===== src/rtl/uart_pkg.sv =====
`timescale 1ns/1ps
`default_nettype none
// ============================================================================
// Module   : uart_pkg
// Purpose  : Shared types and helpers for the FIFO-draining UART transmitter.
//            Holds the transmitter state encoding, the parity-mode constants
//            and a helper that derives CLKS_PER_BIT from clock and baud rates.
// Revision : 1.0 - initial release
// ============================================================================
package uart_pkg;

  // Transmitter states.
  typedef enum logic [2:0] {
    IDLE   = 3'd0,
    REQ    = 3'd1,
    LOAD   = 3'd2,
    START  = 3'd3,
    DATA   = 3'd4,
    PARITY = 3'd5,
    STOP   = 3'd6
  } state_t;

  // Parity modes, selected by the PARITY_ODD parameter.
  localparam logic PAR_EVEN = 1'b0;
  localparam logic PAR_ODD  = 1'b1;

  // Clocks per serial bit, rounded to the nearest integer.
  function automatic int clks_per_bit(input int clk_hz, input int baud);
    return (clk_hz + (baud / 2)) / baud;
  endfunction

endpackage
`default_nettype wire


===== src/rtl/fifo_uart_tx_if.sv =====
`timescale 1ns/1ps
`default_nettype none
// ============================================================================
// Module   : fifo_uart_tx_if
// Purpose  : Read-side handshake between a registered-read FIFO and its
//            single reader.
// Signals  : fifo_empty - FIFO empty flag            (FIFO -> reader)
//            fifo_data  - FIFO data_out, valid the cycle after fifo_r_en
//                                                     (FIFO -> reader)
//            fifo_r_en  - one-cycle read strobe       (reader -> FIFO)
// Modports : master - the reader (drives fifo_r_en)
//            slave  - the FIFO   (drives fifo_empty / fifo_data)
// Revision : 1.0 - initial release
// ============================================================================
interface fifo_uart_tx_if #(
  parameter int DATA_WIDTH = 8
);
  logic                  fifo_empty;
  logic [DATA_WIDTH-1:0] fifo_data;
  logic                  fifo_r_en;

  modport master (input fifo_empty, input fifo_data, output fifo_r_en);
  modport slave  (output fifo_empty, output fifo_data, input fifo_r_en);
endinterface
`default_nettype wire


===== src/rtl/uart_baud_cnt.sv =====
`timescale 1ns/1ps
`default_nettype none
// ============================================================================
// Module   : uart_baud_cnt
// Purpose  : Bit-period counter. Counts 0..CLKS_PER_BIT-1 while enabled and
//            wraps to 0; bit_tick_o marks the last cycle of each bit period.
// Ports    : clk        - system clock
//            rstn       - synchronous active-low reset
//            clear_i    - force the count to 0 (has priority over enable_i)
//            enable_i   - advance the count
//            bit_tick_o - high in the last cycle of a bit period
//            count_o    - current count
// Revision : 1.0 - initial release
// ============================================================================
module uart_baud_cnt #(
  parameter  int CLKS_PER_BIT = 434,
  localparam int CW           = $clog2(CLKS_PER_BIT)
) (
  input  logic          clk,
  input  logic          rstn,
  input  logic          clear_i,
  input  logic          enable_i,
  output logic          bit_tick_o,
  output logic [CW-1:0] count_o
);

  localparam logic [CW-1:0] LAST = CW'(CLKS_PER_BIT - 1);

  logic [CW-1:0] count_q, count_d;

  always_comb begin
    count_d = count_q;
    if (clear_i) begin
      count_d = '0;
    end else if (enable_i) begin
      count_d = (count_q == LAST) ? '0 : count_q + 1'b1;
    end
  end

  always_ff @(posedge clk) begin
    if (!rstn) begin
      count_q <= '0;
    end else begin
      count_q <= count_d;
    end
  end

  assign bit_tick_o = enable_i && (count_q == LAST);
  assign count_o    = count_q;

endmodule
`default_nettype wire


===== src/rtl/fifo_uart_tx.sv =====
`timescale 1ns/1ps
`default_nettype none
// ============================================================================
// Module   : fifo_uart_tx
// Purpose  : Drains a registered-read FIFO one entry at a time and sends each
//            entry as a UART frame: start bit, data LSB first, optional
//            parity bit, STOP_BITS stop bits. All outputs are flops.
// Ports    : clk     - system clock (rising edge)
//            rstn    - synchronous active-low reset
//            fifo    - FIFO read handshake (master side)
//            tx      - serial line, idle high
//            busy    - high whenever the transmitter is not idle
//            tx_done - one-cycle pulse in the last cycle of the final stop bit
// Revision : 1.0 - initial release
// ============================================================================
module fifo_uart_tx
  import uart_pkg::*;
#(
  parameter int CLKS_PER_BIT = 434,
  parameter int DATA_WIDTH   = 8,
  parameter int PARITY_EN    = 0,
  parameter int PARITY_ODD   = 0,
  parameter int STOP_BITS    = 1
) (
  input  logic                  clk,
  input  logic                  rstn,
  fifo_uart_tx_if.master        fifo,
  output logic                  tx,
  output logic                  busy,
  output logic                  tx_done
);

  localparam int CW = $clog2(CLKS_PER_BIT);
  localparam int BW = $clog2(DATA_WIDTH + 1);

  localparam logic [BW-1:0] LAST_DATA = BW'(DATA_WIDTH - 1);
  localparam logic [BW-1:0] LAST_STOP = BW'(STOP_BITS - 1);
  localparam logic [CW-1:0] PRE_LAST  = CW'(CLKS_PER_BIT - 2);
  localparam logic          PAR_SEL   = (PARITY_ODD != 0) ? PAR_ODD : PAR_EVEN;

  state_t                state_q, state_d;
  logic [DATA_WIDTH-1:0] shift_q, shift_d;
  logic [BW-1:0]         bit_q, bit_d;
  logic                  parity_q, parity_d;
  logic                  tx_q, tx_d;
  logic                  r_en_q, r_en_d;
  logic                  busy_q, busy_d;
  logic                  done_q, done_d;

  logic                  baud_en;
  logic                  bit_tick;
  logic [CW-1:0]         baud_count;

  // The bit-period counter only runs inside a frame, so START always begins
  // at count 0.
  assign baud_en = (state_q == START) || (state_q == DATA) ||
                   (state_q == PARITY) || (state_q == STOP);

  uart_baud_cnt #(.CLKS_PER_BIT(CLKS_PER_BIT)) u_baud (
    .clk        (clk),
    .rstn       (rstn),
    .clear_i    (!baud_en),
    .enable_i   (baud_en),
    .bit_tick_o (bit_tick),
    .count_o    (baud_count)
  );

  // tx_d is the line level for the next cycle, so it is set on each
  // transition to match the state being entered.
  always_comb begin
    state_d  = state_q;
    shift_d  = shift_q;
    bit_d    = bit_q;
    parity_d = parity_q;
    tx_d     = tx_q;
    r_en_d   = 1'b0;
    done_d   = 1'b0;

    unique case (state_q)
      IDLE: begin
        tx_d = 1'b1;
        if (!fifo.fifo_empty) begin
          state_d = REQ;
          r_en_d  = 1'b1;
        end
      end
      REQ: begin
        state_d = LOAD;
      end
      LOAD: begin
        shift_d  = fifo.fifo_data;
        parity_d = (^fifo.fifo_data) ^ PAR_SEL;
        bit_d    = '0;
        state_d  = START;
        tx_d     = 1'b0;
      end
      START: begin
        if (bit_tick) begin
          state_d = DATA;
          tx_d    = shift_q[0];
        end
      end
      DATA: begin
        if (bit_tick) begin
          if (bit_q == LAST_DATA) begin
            bit_d = '0;
            if (PARITY_EN != 0) begin
              state_d = PARITY;
              tx_d    = parity_q;
            end else begin
              state_d = STOP;
              tx_d    = 1'b1;
            end
          end else begin
            bit_d   = bit_q + 1'b1;
            shift_d = shift_q >> 1;
            tx_d    = shift_d[0];
          end
        end
      end
      PARITY: begin
        if (bit_tick) begin
          state_d = STOP;
          tx_d    = 1'b1;
        end
      end
      STOP: begin
        // Registered pulse: raise it one cycle early so it lands in the
        // final cycle of the last stop bit.
        if ((bit_q == LAST_STOP) && (baud_count == PRE_LAST)) begin
          done_d = 1'b1;
        end
        if (bit_tick) begin
          if (bit_q == LAST_STOP) begin
            bit_d   = '0;
            state_d = IDLE;
          end else begin
            bit_d = bit_q + 1'b1;
          end
        end
      end
      default: begin
        state_d = IDLE;
        tx_d    = 1'b1;
      end
    endcase

    busy_d = (state_d != IDLE);
  end

  always_ff @(posedge clk) begin
    if (!rstn) begin
      state_q  <= IDLE;
      shift_q  <= '0;
      bit_q    <= '0;
      parity_q <= 1'b0;
      tx_q     <= 1'b1;
      r_en_q   <= 1'b0;
      busy_q   <= 1'b0;
      done_q   <= 1'b0;
    end else begin
      state_q  <= state_d;
      shift_q  <= shift_d;
      bit_q    <= bit_d;
      parity_q <= parity_d;
      tx_q     <= tx_d;
      r_en_q   <= r_en_d;
      busy_q   <= busy_d;
      done_q   <= done_d;
    end
  end

  assign fifo.fifo_r_en = r_en_q;
  assign tx             = tx_q;
  assign busy           = busy_q;
  assign tx_done        = done_q;

endmodule
`default_nettype wire


===== src/flat_wrapper.sv =====
// flat-port wrapper written by rule: the top's interface ports become plain ports
module fifo_uart_tx_flat import uart_pkg::*;
#(
  parameter int CLKS_PER_BIT = 434,
  parameter int DATA_WIDTH   = 8,
  parameter int PARITY_EN    = 0,
  parameter int PARITY_ODD   = 0,
  parameter int STOP_BITS    = 1
)
  (clk, rstn, tx, busy, tx_done, fifo_fifo_empty, fifo_fifo_data, fifo_fifo_r_en);
  fifo_uart_tx_if #(.DATA_WIDTH(DATA_WIDTH)) fifo_i ();
  input  logic clk;
  input  logic rstn;
  output logic tx;
  output logic busy;
  output logic tx_done;
  input wire logic [$bits(fifo_i.fifo_empty)-1:0] fifo_fifo_empty;
  input wire logic [$bits(fifo_i.fifo_data)-1:0] fifo_fifo_data;
  output wire logic [$bits(fifo_i.fifo_r_en)-1:0] fifo_fifo_r_en;
  assign fifo_i.fifo_empty = fifo_fifo_empty;
  assign fifo_i.fifo_data = fifo_fifo_data;
  assign fifo_fifo_r_en = fifo_i.fifo_r_en;
  fifo_uart_tx #(.CLKS_PER_BIT(CLKS_PER_BIT), .DATA_WIDTH(DATA_WIDTH), .PARITY_EN(PARITY_EN), .PARITY_ODD(PARITY_ODD), .STOP_BITS(STOP_BITS)) u_core (.clk(clk), .rstn(rstn), .fifo(fifo_i), .tx(tx), .busy(busy), .tx_done(tx_done));
endmodule

===== config.mk =====
export PLATFORM = asap7
export DESIGN_NAME = fifo_uart_tx_flat
export DESIGN_NICKNAME = d
export VERILOG_FILES = /design/src/rtl/uart_pkg.sv /design/src/rtl/fifo_uart_tx_if.sv /design/src/rtl/uart_baud_cnt.sv /design/src/rtl/fifo_uart_tx.sv /design/src/flat_wrapper.sv
export SDC_FILE = /design/constraint.sdc
export NUM_CORES = 1
export LEC_CHECK = 0
export BUFFER_PORTS_ARGS = -buffer_cell BUFx2_ASAP7_75t_R
export CAP_MARGIN = 20
export CORE_AREA = 1 1 9.3 6.3
export CORNER = WC
export CTS_BUF_LIST = BUFx4_ASAP7_75t_R BUFx8_ASAP7_75t_R BUFx16f_ASAP7_75t_R
export CTS_CLUSTER_DIAMETER = 50
export DETAILED_ROUTE_END_ITERATION = 12
export DIE_AREA = 0 0 10.3 7.3
export GPL_ROUTABILITY_DRIVEN = 0
export PLACE_DENSITY = 0.74
export SYNTH_ARGS = -nofsm -noshare
export SYNTH_HDL_FRONTEND = slang
export SYNTH_SLANG_ARGS = --single-unit

===== constraint.sdc =====
# times in ps, capacitances in fF
create_clock -name clk -period 1215 [get_ports clk]
set_input_delay 243 -clock clk [delete_from_list [all_inputs] [get_ports clk]]
set_output_delay 243 -clock clk [all_outputs]
set_load 1 [all_outputs]

==> out/metrics.csv, run 1 <==
stage,metric,value,unit
synth,synth-seq-area-share,36.96,%
clock_network,cts_resized,0,
placement,dp.final_hpwl,269.2,µm
synth,ys_ff_latch,28,
clock_network,cts-root-to-sink-buffers,2,
clock_network,clk_pin_slew_worst_paths,42,ps
die,die_height,7.300,µm
pwr,power,0.04266,mW
detailed_routing,route.final.wire_length,360,µm
cells_and_area,register_area,8.165,µm²
synth,synthesis.instances,184,
worst_hold_path,worstHoldPathCells,2,
status,outcome,completed,
clock_network,worstSkewPairLatency,79,ps
clock_network,ctsHtreeMaxLevel,1,
detailed_routing,postRouteAntennaNets,0,
clock_network,cts-hold-fix-buffers,0,
placement,port_buffers,14,
die,ios,15,
synth,synth.lib_cells_used.distinct,28,
detailed_routing,drc_errors,0,
clock_network,clock-root-buffer,BUFx4_ASAP7_75t_R,
synth,synth_fp_nets,195,
pwr,cellPowerDensity,1837,nW/µm²
global_routing,pin_count_of_the_biggest_net_entering_global_routing,22,
timing,worst_slew_pin_slew,187.9,ps
global_routing,first_global_vias,1446,
synth,synth-warning-count,1,
cells_and_area,fin_nets,197,
clock_network,post_cts_setup_buffer_count,0,
timing,timing.max_slew.rel_slack,41.27,%
timing,timing.final.crit_period,480.0,ps
timing,max_clock_freq,2083,MHz
pwr,leakagePower,287.4,nW
synth,synth-async-reset-ratio,0,%
setup_path,worstSetupEndpointType,register,
synth,synth_flop_cell,DFFHQNx1_ASAP7_75t_R,
synth,synth.top_cell.area_share,36.96,%
worst_hold_path,hold_path.class,register to register,
timing,finClkSkew,4.278,ps
cells_and_area,layout-area-overhead-vs-synth,5.147,%
timing,report.final.hold_viol_count,0,
global_routing,grtUsageTotal,6.226,%
synth,synth.avg_cell_area,0.1200,µm²
clock_network,clkSinkCount,28,
cells_and_area,share_of_layout_cells_above_drive_strength_1,31.35,%
synth,yosys-top-cells-area,"DFFHQNx1_ASAP7_75t_R, OA211x2_ASAP7_75t_R, AND3x1_ASAP7_75t_R",
die,floorplan.die.width,10.30,µm
pwr,max-vdd-ir-drop,0.6338,mV
placement,post_dp_cell_area,22.74,µm²
cells_and_area,fillers,221,
timing,rsz_0062_raised_after_global_routing,no,
global_routing,first_pass_grt_wire_length,612,µm
clock_network,cts_tree,built,
job,cap_violations,0,
setup_path,worst_ep_required_time,1276,ps
detailed_routing,routedWlPerCell,1.614,µm
die,floorplan.initialDensity,52.12,%
cells_and_area,area_occupied_by_multi_input_gates,11.40,µm²
timing,finalCritPeriodShare,39.51,%
setup_path,worst_ep_arrival_time,541,ps
setup_path,reg2reg_depth,6,
cells_and_area,antenna_cells_inserted,0,
timing,setup-violations-final,0,
timing,holdWs,110.4,ps
detailed_routing,detail_route.iter0.violations,42,
global_routing,residual_overflow_from_global_routing,0,
synth,synth_largest_area_cell,DFFHQNx1_ASAP7_75t_R,
detailed_routing,vias,1564,
synth,syn_area,22.09,µm²
setup_path,timing.setup.critical_path_class,register to register,
die,rows,19,
timing,setup_total_negative_slack,0,ps
die,die_area,75.19,µm²
setup_path,worstPathMaxFanout,15,
setup_path,start_kind,register,
die,fp.coreArea,42.38,µm²
cells_and_area,layout.cell_area.non_filler,23.23,µm²
clock_network,cts_inserted_buffers,3,
timing,final-max-slew-violation-count,0,
detailed_routing,via_per_inst,7.013,
detailed_routing,drt-pass1-iter-count,2,
-- power breakdown --
part           leakage (nW)  total [mW]  switching (mW)  internal, mW
clock                  8.25      0.0119         0.00619       0.00567
combinational           206     0.00638         0.00267       0.00351
sequential             73.6      0.0244         0.00127        0.0231
total                   287      0.0427          0.0101        0.0322
-- cell usage after synthesis (all sizes together) (6+ instances only) --
| master | instances |
|---|---|
| OR2 | 7 |
| OR3 | 11 |
| AND3 | 14 |
| AND4 | 8 |
| AO21 | 14 |
| NOR2 | 8 |
| INV | 23 |
| DFFHQN | 28 |
| OA211 | 11 |
| BUF | 17 |
| OA21 | 6 |
| AND2 | 9 |
| NAND2 | 12 |
-- kinds of logic after synthesis --
| kind of cell | count (synthesis) | share of synthesized area, % |
|---|---|---|
| AND/OR/NAND/NOR | 74 | 30.83 |
| AO/OA/AOI/OAI | 40 | 19.34 |
| flip-flops | 28 | 36.96 |
| XOR/XNOR | 2 | 1.452 |
| buffers and inverters | 40 | 11.42 |
-- layer usage --
layer  wire [µm]  vias up  global-route usage (%)
M1             -      626                       -
M2           145      819                   14.40
M3           165      106                   12.02
M4            38       13                   1.852
M5            11        0                   2.043
M6             0        0                       0
M7             0        -                       0
-- worst max-delay path, stage by stage (launching register included) --
cell and delay [ps]:
DFFHQNx1_ASAP7_75t_R 137, INVx3_ASAP7_75t_R 41, AND2x2_ASAP7_75t_R 46, AND5x1_ASAP7_75t_R 41, OAI21x1_ASAP7_75t_R 90, AO32x1_ASAP7_75t_R 71
AND2x2_ASAP7_75t_R 32
-- flip-flops by register name, indices dropped and copies added, names as in the netlist --
register,count
u_core.state_q,3
u_core.tx,1
u_core.fifo.fifo_r_en,1
u_core.tx_done,1
u_core.bit_q,4
u_core.shift_q,8
u_core.u_baud.count_o,9
u_core.busy,1
-- metrics by stage --
step	instances	setup WS, ps	util, %
2_1_floorplan	184	781.9	-
3_3_place_gp	219	735.0	53.66
3_5_place_dp	219	728.7	53.66
4_1_cts	223	742.0	54.80
5_1_grt	223	727.5	54.80
6_report	223	735.0	54.80
-- worst paths after layout --
path	startpoint	slack, ps	to
setup / recovery	u_core.state_q[2]	735	u_core.shift_q[7]
hold / removal	u_core.u_baud.count_o[7]	110	u_core.u_baud.count_o[7]
setup reg to reg	u_core.state_q[2]	735	u_core.shift_q[7]
hold reg to reg	u_core.u_baud.count_o[7]	110	u_core.u_baud.count_o[7]
-- final cells by class --
class | instances | share of cell area [%]
multi-input combinational | 116 | 49.09
tap | 38 | 4.771
inverter | 23 | 4.520
sequential | 28 | 35.15
clock buffer | 4 | 2.072
timing repair buffer | 14 | 4.394
-- layout by cell type, fill, tap and decap left out, types with 2 or more instances in the layout --
master                count
OR3x1_ASAP7_75t_R        11
OR4x1_ASAP7_75t_R         3
AO21x1_ASAP7_75t_R       14
AND5x1_ASAP7_75t_R        2
NAND2x1_ASAP7_75t_R      12
OR2x2_ASAP7_75t_R         6
AND2x2_ASAP7_75t_R        8
INVx1_ASAP7_75t_R        21
BUFx2_ASAP7_75t_R        14
AND4x1_ASAP7_75t_R        6
OA211x2_ASAP7_75t_R      11
AND3x1_ASAP7_75t_R       14
BUFx4_ASAP7_75t_R         3
AO32x1_ASAP7_75t_R        4
OAI21x1_ASAP7_75t_R       3
NOR2x1_ASAP7_75t_R        8
OA21x2_ASAP7_75t_R        6
DFFHQNx1_ASAP7_75t_R     28
AND4x2_ASAP7_75t_R        2
Note: power is estimated with default switching activity, not from simulation.
==> run 2, diff against run 1 <==
--- a/config.mk
+++ b/config.mk
@@ -5,14 +5,15 @@
 export SDC_FILE = /design/constraint.sdc
 export NUM_CORES = 1
 export LEC_CHECK = 0
+export ABC_AREA = 1
 export BUFFER_PORTS_ARGS = -buffer_cell BUFx2_ASAP7_75t_R
 export CAP_MARGIN = 20
-export CORE_AREA = 1 1 9.3 6.3
+export CORE_AREA = 1 1 10.2 6.8
 export CORNER = WC
 export CTS_BUF_LIST = BUFx4_ASAP7_75t_R BUFx8_ASAP7_75t_R BUFx16f_ASAP7_75t_R
 export CTS_CLUSTER_DIAMETER = 50
 export DETAILED_ROUTE_END_ITERATION = 12
-export DIE_AREA = 0 0 10.3 7.3
+export DIE_AREA = 0 0 11.2 7.8
 export GPL_ROUTABILITY_DRIVEN = 0
 export PLACE_DENSITY = 0.74
 export SYNTH_ARGS = -nofsm -noshare
==> constraint.sdc (replaced) <==
# times in ps, capacitances in fF
create_clock -name clk -period 450 [get_ports clk]
set_input_delay 90 -clock clk [delete_from_list [all_inputs] [get_ports clk]]
set_output_delay 90 -clock clk [all_outputs]
set_load 1 [all_outputs]
==> run 2 against run 1 <==
Power grew to 2.7 times the previous value. Clock power increased to 2.7 times the previous value. Via count increased by 6.1%. Synthesized cell count rose by 15%. Hold slack worse by 65 ps. Clock-buffer cell count unchanged. Combinational power rose to 3.4 times the previous value.
==> out/metrics.csv, run 2 <==
stage,metric,value,unit,change
cells_and_area,fillers,270,,was 221
pwr,power_switching_share,26.46,%,was 23.75%
die,die_height,7.800,µm,was 7.300 µm
setup_path,cp_cell_sequence,INVx1 -> NAND2x1 -> NOR2x2 -> INVx2 -> NOR2x1 -> OR3x1 -> AOI21x1,,was INVx3 -> AND2x2 -> AND5x1 -> OAI21x1 -> AO32x1 -> AND2x2
synth,ys_ff_latch,28,,unchanged
timing,setup_total_negative_slack,0,ps,unchanged
pwr,cellPowerDensity,4071,nW/µm²,was 1837 nW/µm²
clock_network,clk_pin_slew_worst_paths,43,ps,was 42 ps
timing,report.final.hold_viol_count,0,,unchanged
die,fp.coreArea,51.74,µm²,was 42.38 µm²
clock_network,cts_resized,0,,unchanged
setup_path,setup_slack_of_the_most_critical_reg_to_reg_path,34,ps,was 735 ps
worst_hold_path,min_to,u_core.shift_q[7],,was u_core.u_baud.count_o[7]
setup_path,worst_ep_required_time,506,ps,was 1276 ps
clock_network,cts-hold-fix-buffers,0,,unchanged
pwr,leakagePower,338.0,nW,was 287.4 nW
pwr,p_int,0.08582,mW,was 0.03224 mW
synth,synth-seq-area-share,30.32,%,was 36.96%
clock_network,post_cts_setup_buffer_count,0,,unchanged
setup_path,worstSetupEndpointType,register,,unchanged
global_routing,first_pass_grt_wire_length,652,µm,was 612 µm
worst_hold_path,worstHoldStart,rstn,,was u_core.u_baud.count_o[7]
timing,final-max-slew-violation-count,0,,unchanged
detailed_routing,m4RoutedLength,31,µm,was 38 µm
timing,timing.final.crit_period,416.4,ps,was 480.0 ps
clock_network,ctsHtreeMaxLevel,1,,unchanged
setup_path,cp_slowest_cell,OR3x1_ASAP7_75t_R,,was DFFHQNx1_ASAP7_75t_R
die,die_area,87.36,µm²,was 75.19 µm²
synth,synth_fp_nets,222,,was 195
status,outcome,completed,,unchanged
die,rows,21,,was 19
synth,synth-warning-count,1,,unchanged
setup_path,timing.critical_path.max_delay_family,simple AND/OR/NAND/NOR gates,,was compound AO/OA/AOI/OAI gates
cells_and_area,layout.cells.most_common,NAND2x1_ASAP7_75t_R,,was DFFHQNx1_ASAP7_75t_R
setup_path,start_kind,register,,unchanged
pwr,share_seq_of_total_power,54.3,%,was 57.2%
setup_path,worst_ep_arrival_time,472,ps,was 541 ps
setup_path,startpoint_of_the_lowest_slack_register_to_register_path,u_core.u_baud.count_o[7],,was u_core.state_q[2]
detailed_routing,postRouteAntennaNets,0,,unchanged
detailed_routing,routedLengthm2,178,µm,was 145 µm
pwr,netSwitchingPower,0.03100,mW,was 0.01013 mW
setup_path,reg2reg_depth,7,,was 6
timing,max_clock_freq,2402,MHz,was 2083 MHz
synth,synth.lib_cells_used.distinct,31,,was 28
setup_path,cp_slowest_stage_delay,104,ps,was 137 ps
cells_and_area,antenna_cells_inserted,0,,unchanged
synth,synthTopCellsByCount,"NAND2x1_ASAP7_75t_R, DFFHQNx1_ASAP7_75t_R, INVx1_ASAP7_75t_R, AOI21x1_ASAP7_75t_R, NOR2x1_ASAP7_75t_R",,"was DFFHQNx1_ASAP7_75t_R, INVx1_ASAP7_75t_R, AND3x1_ASAP7_75t_R, AO21x1_ASAP7_75t_R, BUFx2_ASAP7_75t_R"
cells_and_area,mostFrequentLayoutCells,"NAND2x1_ASAP7_75t_R, INVx1_ASAP7_75t_R, DFFHQNx1_ASAP7_75t_R",,"was DFFHQNx1_ASAP7_75t_R, INVx1_ASAP7_75t_R, AND3x1_ASAP7_75t_R, AO21x1_ASAP7_75t_R, BUFx2_ASAP7_75t_R"
clock_network,worstSkewPairLatency,80,ps,was 79 ps
cells_and_area,finish.cell_count_without_fillers,270,,was 223
clock_network,cts-root-to-sink-buffers,2,,unchanged
synth,synth.top_cell.area_share,30.32,%,was 36.96%
detailed_routing,vias,1660,,"was 1,564"
global_routing,first_global_vias,1510,,"was 1,446"
pwr,max-vdd-ir-drop,1.781,mV,was 0.6338 mV
clock_network,clock-root-buffer,BUFx4_ASAP7_75t_R,,unchanged
pwr,comb_power_share,18.4,%,was 14.9%
cells_and_area,layout.cell_area.non_filler,28.78,µm²,was 23.23 µm²
synth,synth-async-reset-ratio,0,%,unchanged
detailed_routing,routedWlPerCell,1.396,µm,was 1.614 µm
cells_and_area,fin_nets,240,,was 197
timing,finalCritPeriodShare,92.53,%,was 39.51%
synth,synth.avg_cell_area,0.1276,µm²,was 0.1200 µm²
clock_network,cts_inserted_buffers,3,,unchanged
worst_hold_path,hold_path.class,input pin to register,,was register to register
detailed_routing,via_per_inst,6.148,,was 7.013
setup_path,timing.setup.critical_path_class,register to register,,unchanged
placement,placement.setup.worst_slack,40.60,ps,was 728.7 ps
clock_network,cts_tree,built,,unchanged
worst_hold_path,worstHoldPathCells,2,,unchanged
placement,port_buffers,14,,unchanged
placement,post_dp_cell_area,28.30,µm²,was 22.74 µm²
detailed_routing,route.final.wire_length,377,µm,was 360 µm
cells_and_area,layout-area-overhead-vs-synth,6.877,%,was 5.147%
setup_path,timing.critical_path.buf_inv,2,,was 1
synth,synthesis.instances,211,,was 184
timing,timing.max_slew.rel_slack,46.77,%,was 41.27%
timing,setup-violations-final,0,,unchanged
die,ios,15,,unchanged
cells_and_area,largest_reg_flops,9,,unchanged
die,floorplan.initialDensity,52.04,%,was 52.12%
setup_path,worstReg2RegEnd,u_core.u_baud.count_o[8],,was u_core.shift_q[7]
detailed_routing,drc_errors,0,,unchanged
timing,finClkSkew,5.177,ps,was 4.278 ps
job,cap_violations,0,,unchanged
cells_and_area,share_of_layout_cells_above_drive_strength_1,21.93,%,was 31.35%
timing,rsz_0062_raised_after_global_routing,no,,unchanged
detailed_routing,detail_route.iter0.violations,33,,was 42
synth,synth_flop_cell,DFFHQNx1_ASAP7_75t_R,,unchanged
setup_path,worstPathMaxFanout,9,,was 15
global_routing,grtUsageTotal,5.866,%,was 6.226%
detailed_routing,drt-pass1-iter-count,3,,was 2
detailed_routing,m3_length,155,µm,was 165 µm
die,floorplan.die.width,11.20,µm,was 10.30 µm
placement,dp.final_hpwl,303,µm,was 269.2 µm
timing,timing.final.ws_setup,33.62,ps,was 735.0 ps
global_routing,pin_count_of_the_biggest_net_entering_global_routing,16,,was 22
synth,syn_area,26.93,µm²,was 22.09 µm²
synth,post-synth-top-count-cell,NAND2x1_ASAP7_75t_R,,was DFFHQNx1_ASAP7_75t_R
clock_network,clkSinkCount,28,,unchanged
pwr,power_frac_clock,27.3,%,was 27.8%
synth,yosys-top-cells-area,"DFFHQNx1_ASAP7_75t_R, NAND2x1_ASAP7_75t_R, AOI21x1_ASAP7_75t_R",,"was DFFHQNx1_ASAP7_75t_R, OA211x2_ASAP7_75t_R, AND3x1_ASAP7_75t_R"
timing,worst_slew_pin_slew,170.3,ps,was 187.9 ps
placement,place.detailed.instances,266,,was 219
synth,synth_largest_area_cell,DFFHQNx1_ASAP7_75t_R,,unchanged
global_routing,residual_overflow_from_global_routing,0,,unchanged
## run 2: changes by cell type in the layout (fill, tap and decap cells not counted), moves of 11 or more
cell | before | now
NAND2x1_ASAP7_75t_R | 12 | 31
NOR2x1_ASAP7_75t_R | 8 | 19
AOI21x1_ASAP7_75t_R | 1 | 19
NAND3x1_ASAP7_75t_R | 0 | 12
## run 2: power groups by stage
stage | Combinational (mW) | Clock, mW | Sequential, mW
CTS | 0.0217 | 0.0330 | 0.0636
floorplan | 0.0192 | 0 | 0.0660
global route | 0.0228 | 0.0346 | 0.0638
finish | 0.0216 | 0.0320 | 0.0636
detailed placement | 0.0217 | 0 | 0.0662
global placement | 0.0216 | 0 | 0.0661
## run 2: cell families (layout without fill, tap and decap cells)
| group | count (synthesis) | in the layout | synth area share (%) |
|---|---|---|---|
| DFF | 28 | 28 | 30.32 |
| and+or+nand+nor | 89 | 89 | 35.68 |
| AOI/OAI and AO/OA | 50 | 50 | 20.19 |
| buffers and inverters | 41 | 58 | 12.02 |
| xor gates and xnor gates | 3 | 3 | 1.787 |
## run 2: per-layer routing
layer / GRT usage, % / part of all wire [%]
M3: 9.858 / 41
M7: 0 / 0
M4: 1.804 / 8.2
M6: 0 / 0
M5: 1.867 / 2.9
M2: 15.32 / 47
## run 2: area by class of cell
type                       count  area, µm²  share of cell area, %
clock buffer                   4     0.4811                  1.672
multi-input combinational    142      15.53                  53.95
tap                           42      1.225                  4.255
sequential                    28      8.165                  28.37
timing repair buffer          21      1.618                  5.623
inverter                      33      1.764                  6.130
## run 2: how the worst max path moves through the flow
stage / startpoint / end / depth (start not counted)
final: u_core.u_baud.count_o[7] / u_core.u_baud.count_o[8] / 7
after global routing: u_core.state_q[2] / u_core.shift_q[4] / 7
after CTS: u_core.u_baud.count_o[7] / u_core.u_baud.count_o[8] / 7
after detailed placement: u_core.u_baud.count_o[7] / u_core.u_baud.count_o[8] / 7
after global placement: u_core.state_q[2] / u_core.shift_q[4] / 7
after floorplan: u_core.state_q[0] / u_core.shift_q[4] / 8
## run 2: worst register-to-register path, stage by stage (launching register included)
cell	delay [ps]
DFFHQNx1_ASAP7_75t_R	101
INVx1_ASAP7_75t_R	31
NAND2x1_ASAP7_75t_R	30
NOR2x2_ASAP7_75t_R	33
INVx2_ASAP7_75t_R	30
NOR2x1_ASAP7_75t_R	29
OR3x1_ASAP7_75t_R	104
AOI21x1_ASAP7_75t_R	35
## run 2: through the flow
stage	power, mW	hold WS (ps)	util (%)
6_report	0.1172	45.38	55.62
5_1_grt	0.1211	43.78	55.62
4_1_cts	0.1183	44.91	55.62
3_5_place_dp	0.08782	99.04	54.69
3_3_place_gp	0.08773	96.67	54.69
2_1_floorplan	0.08515	94.26	-
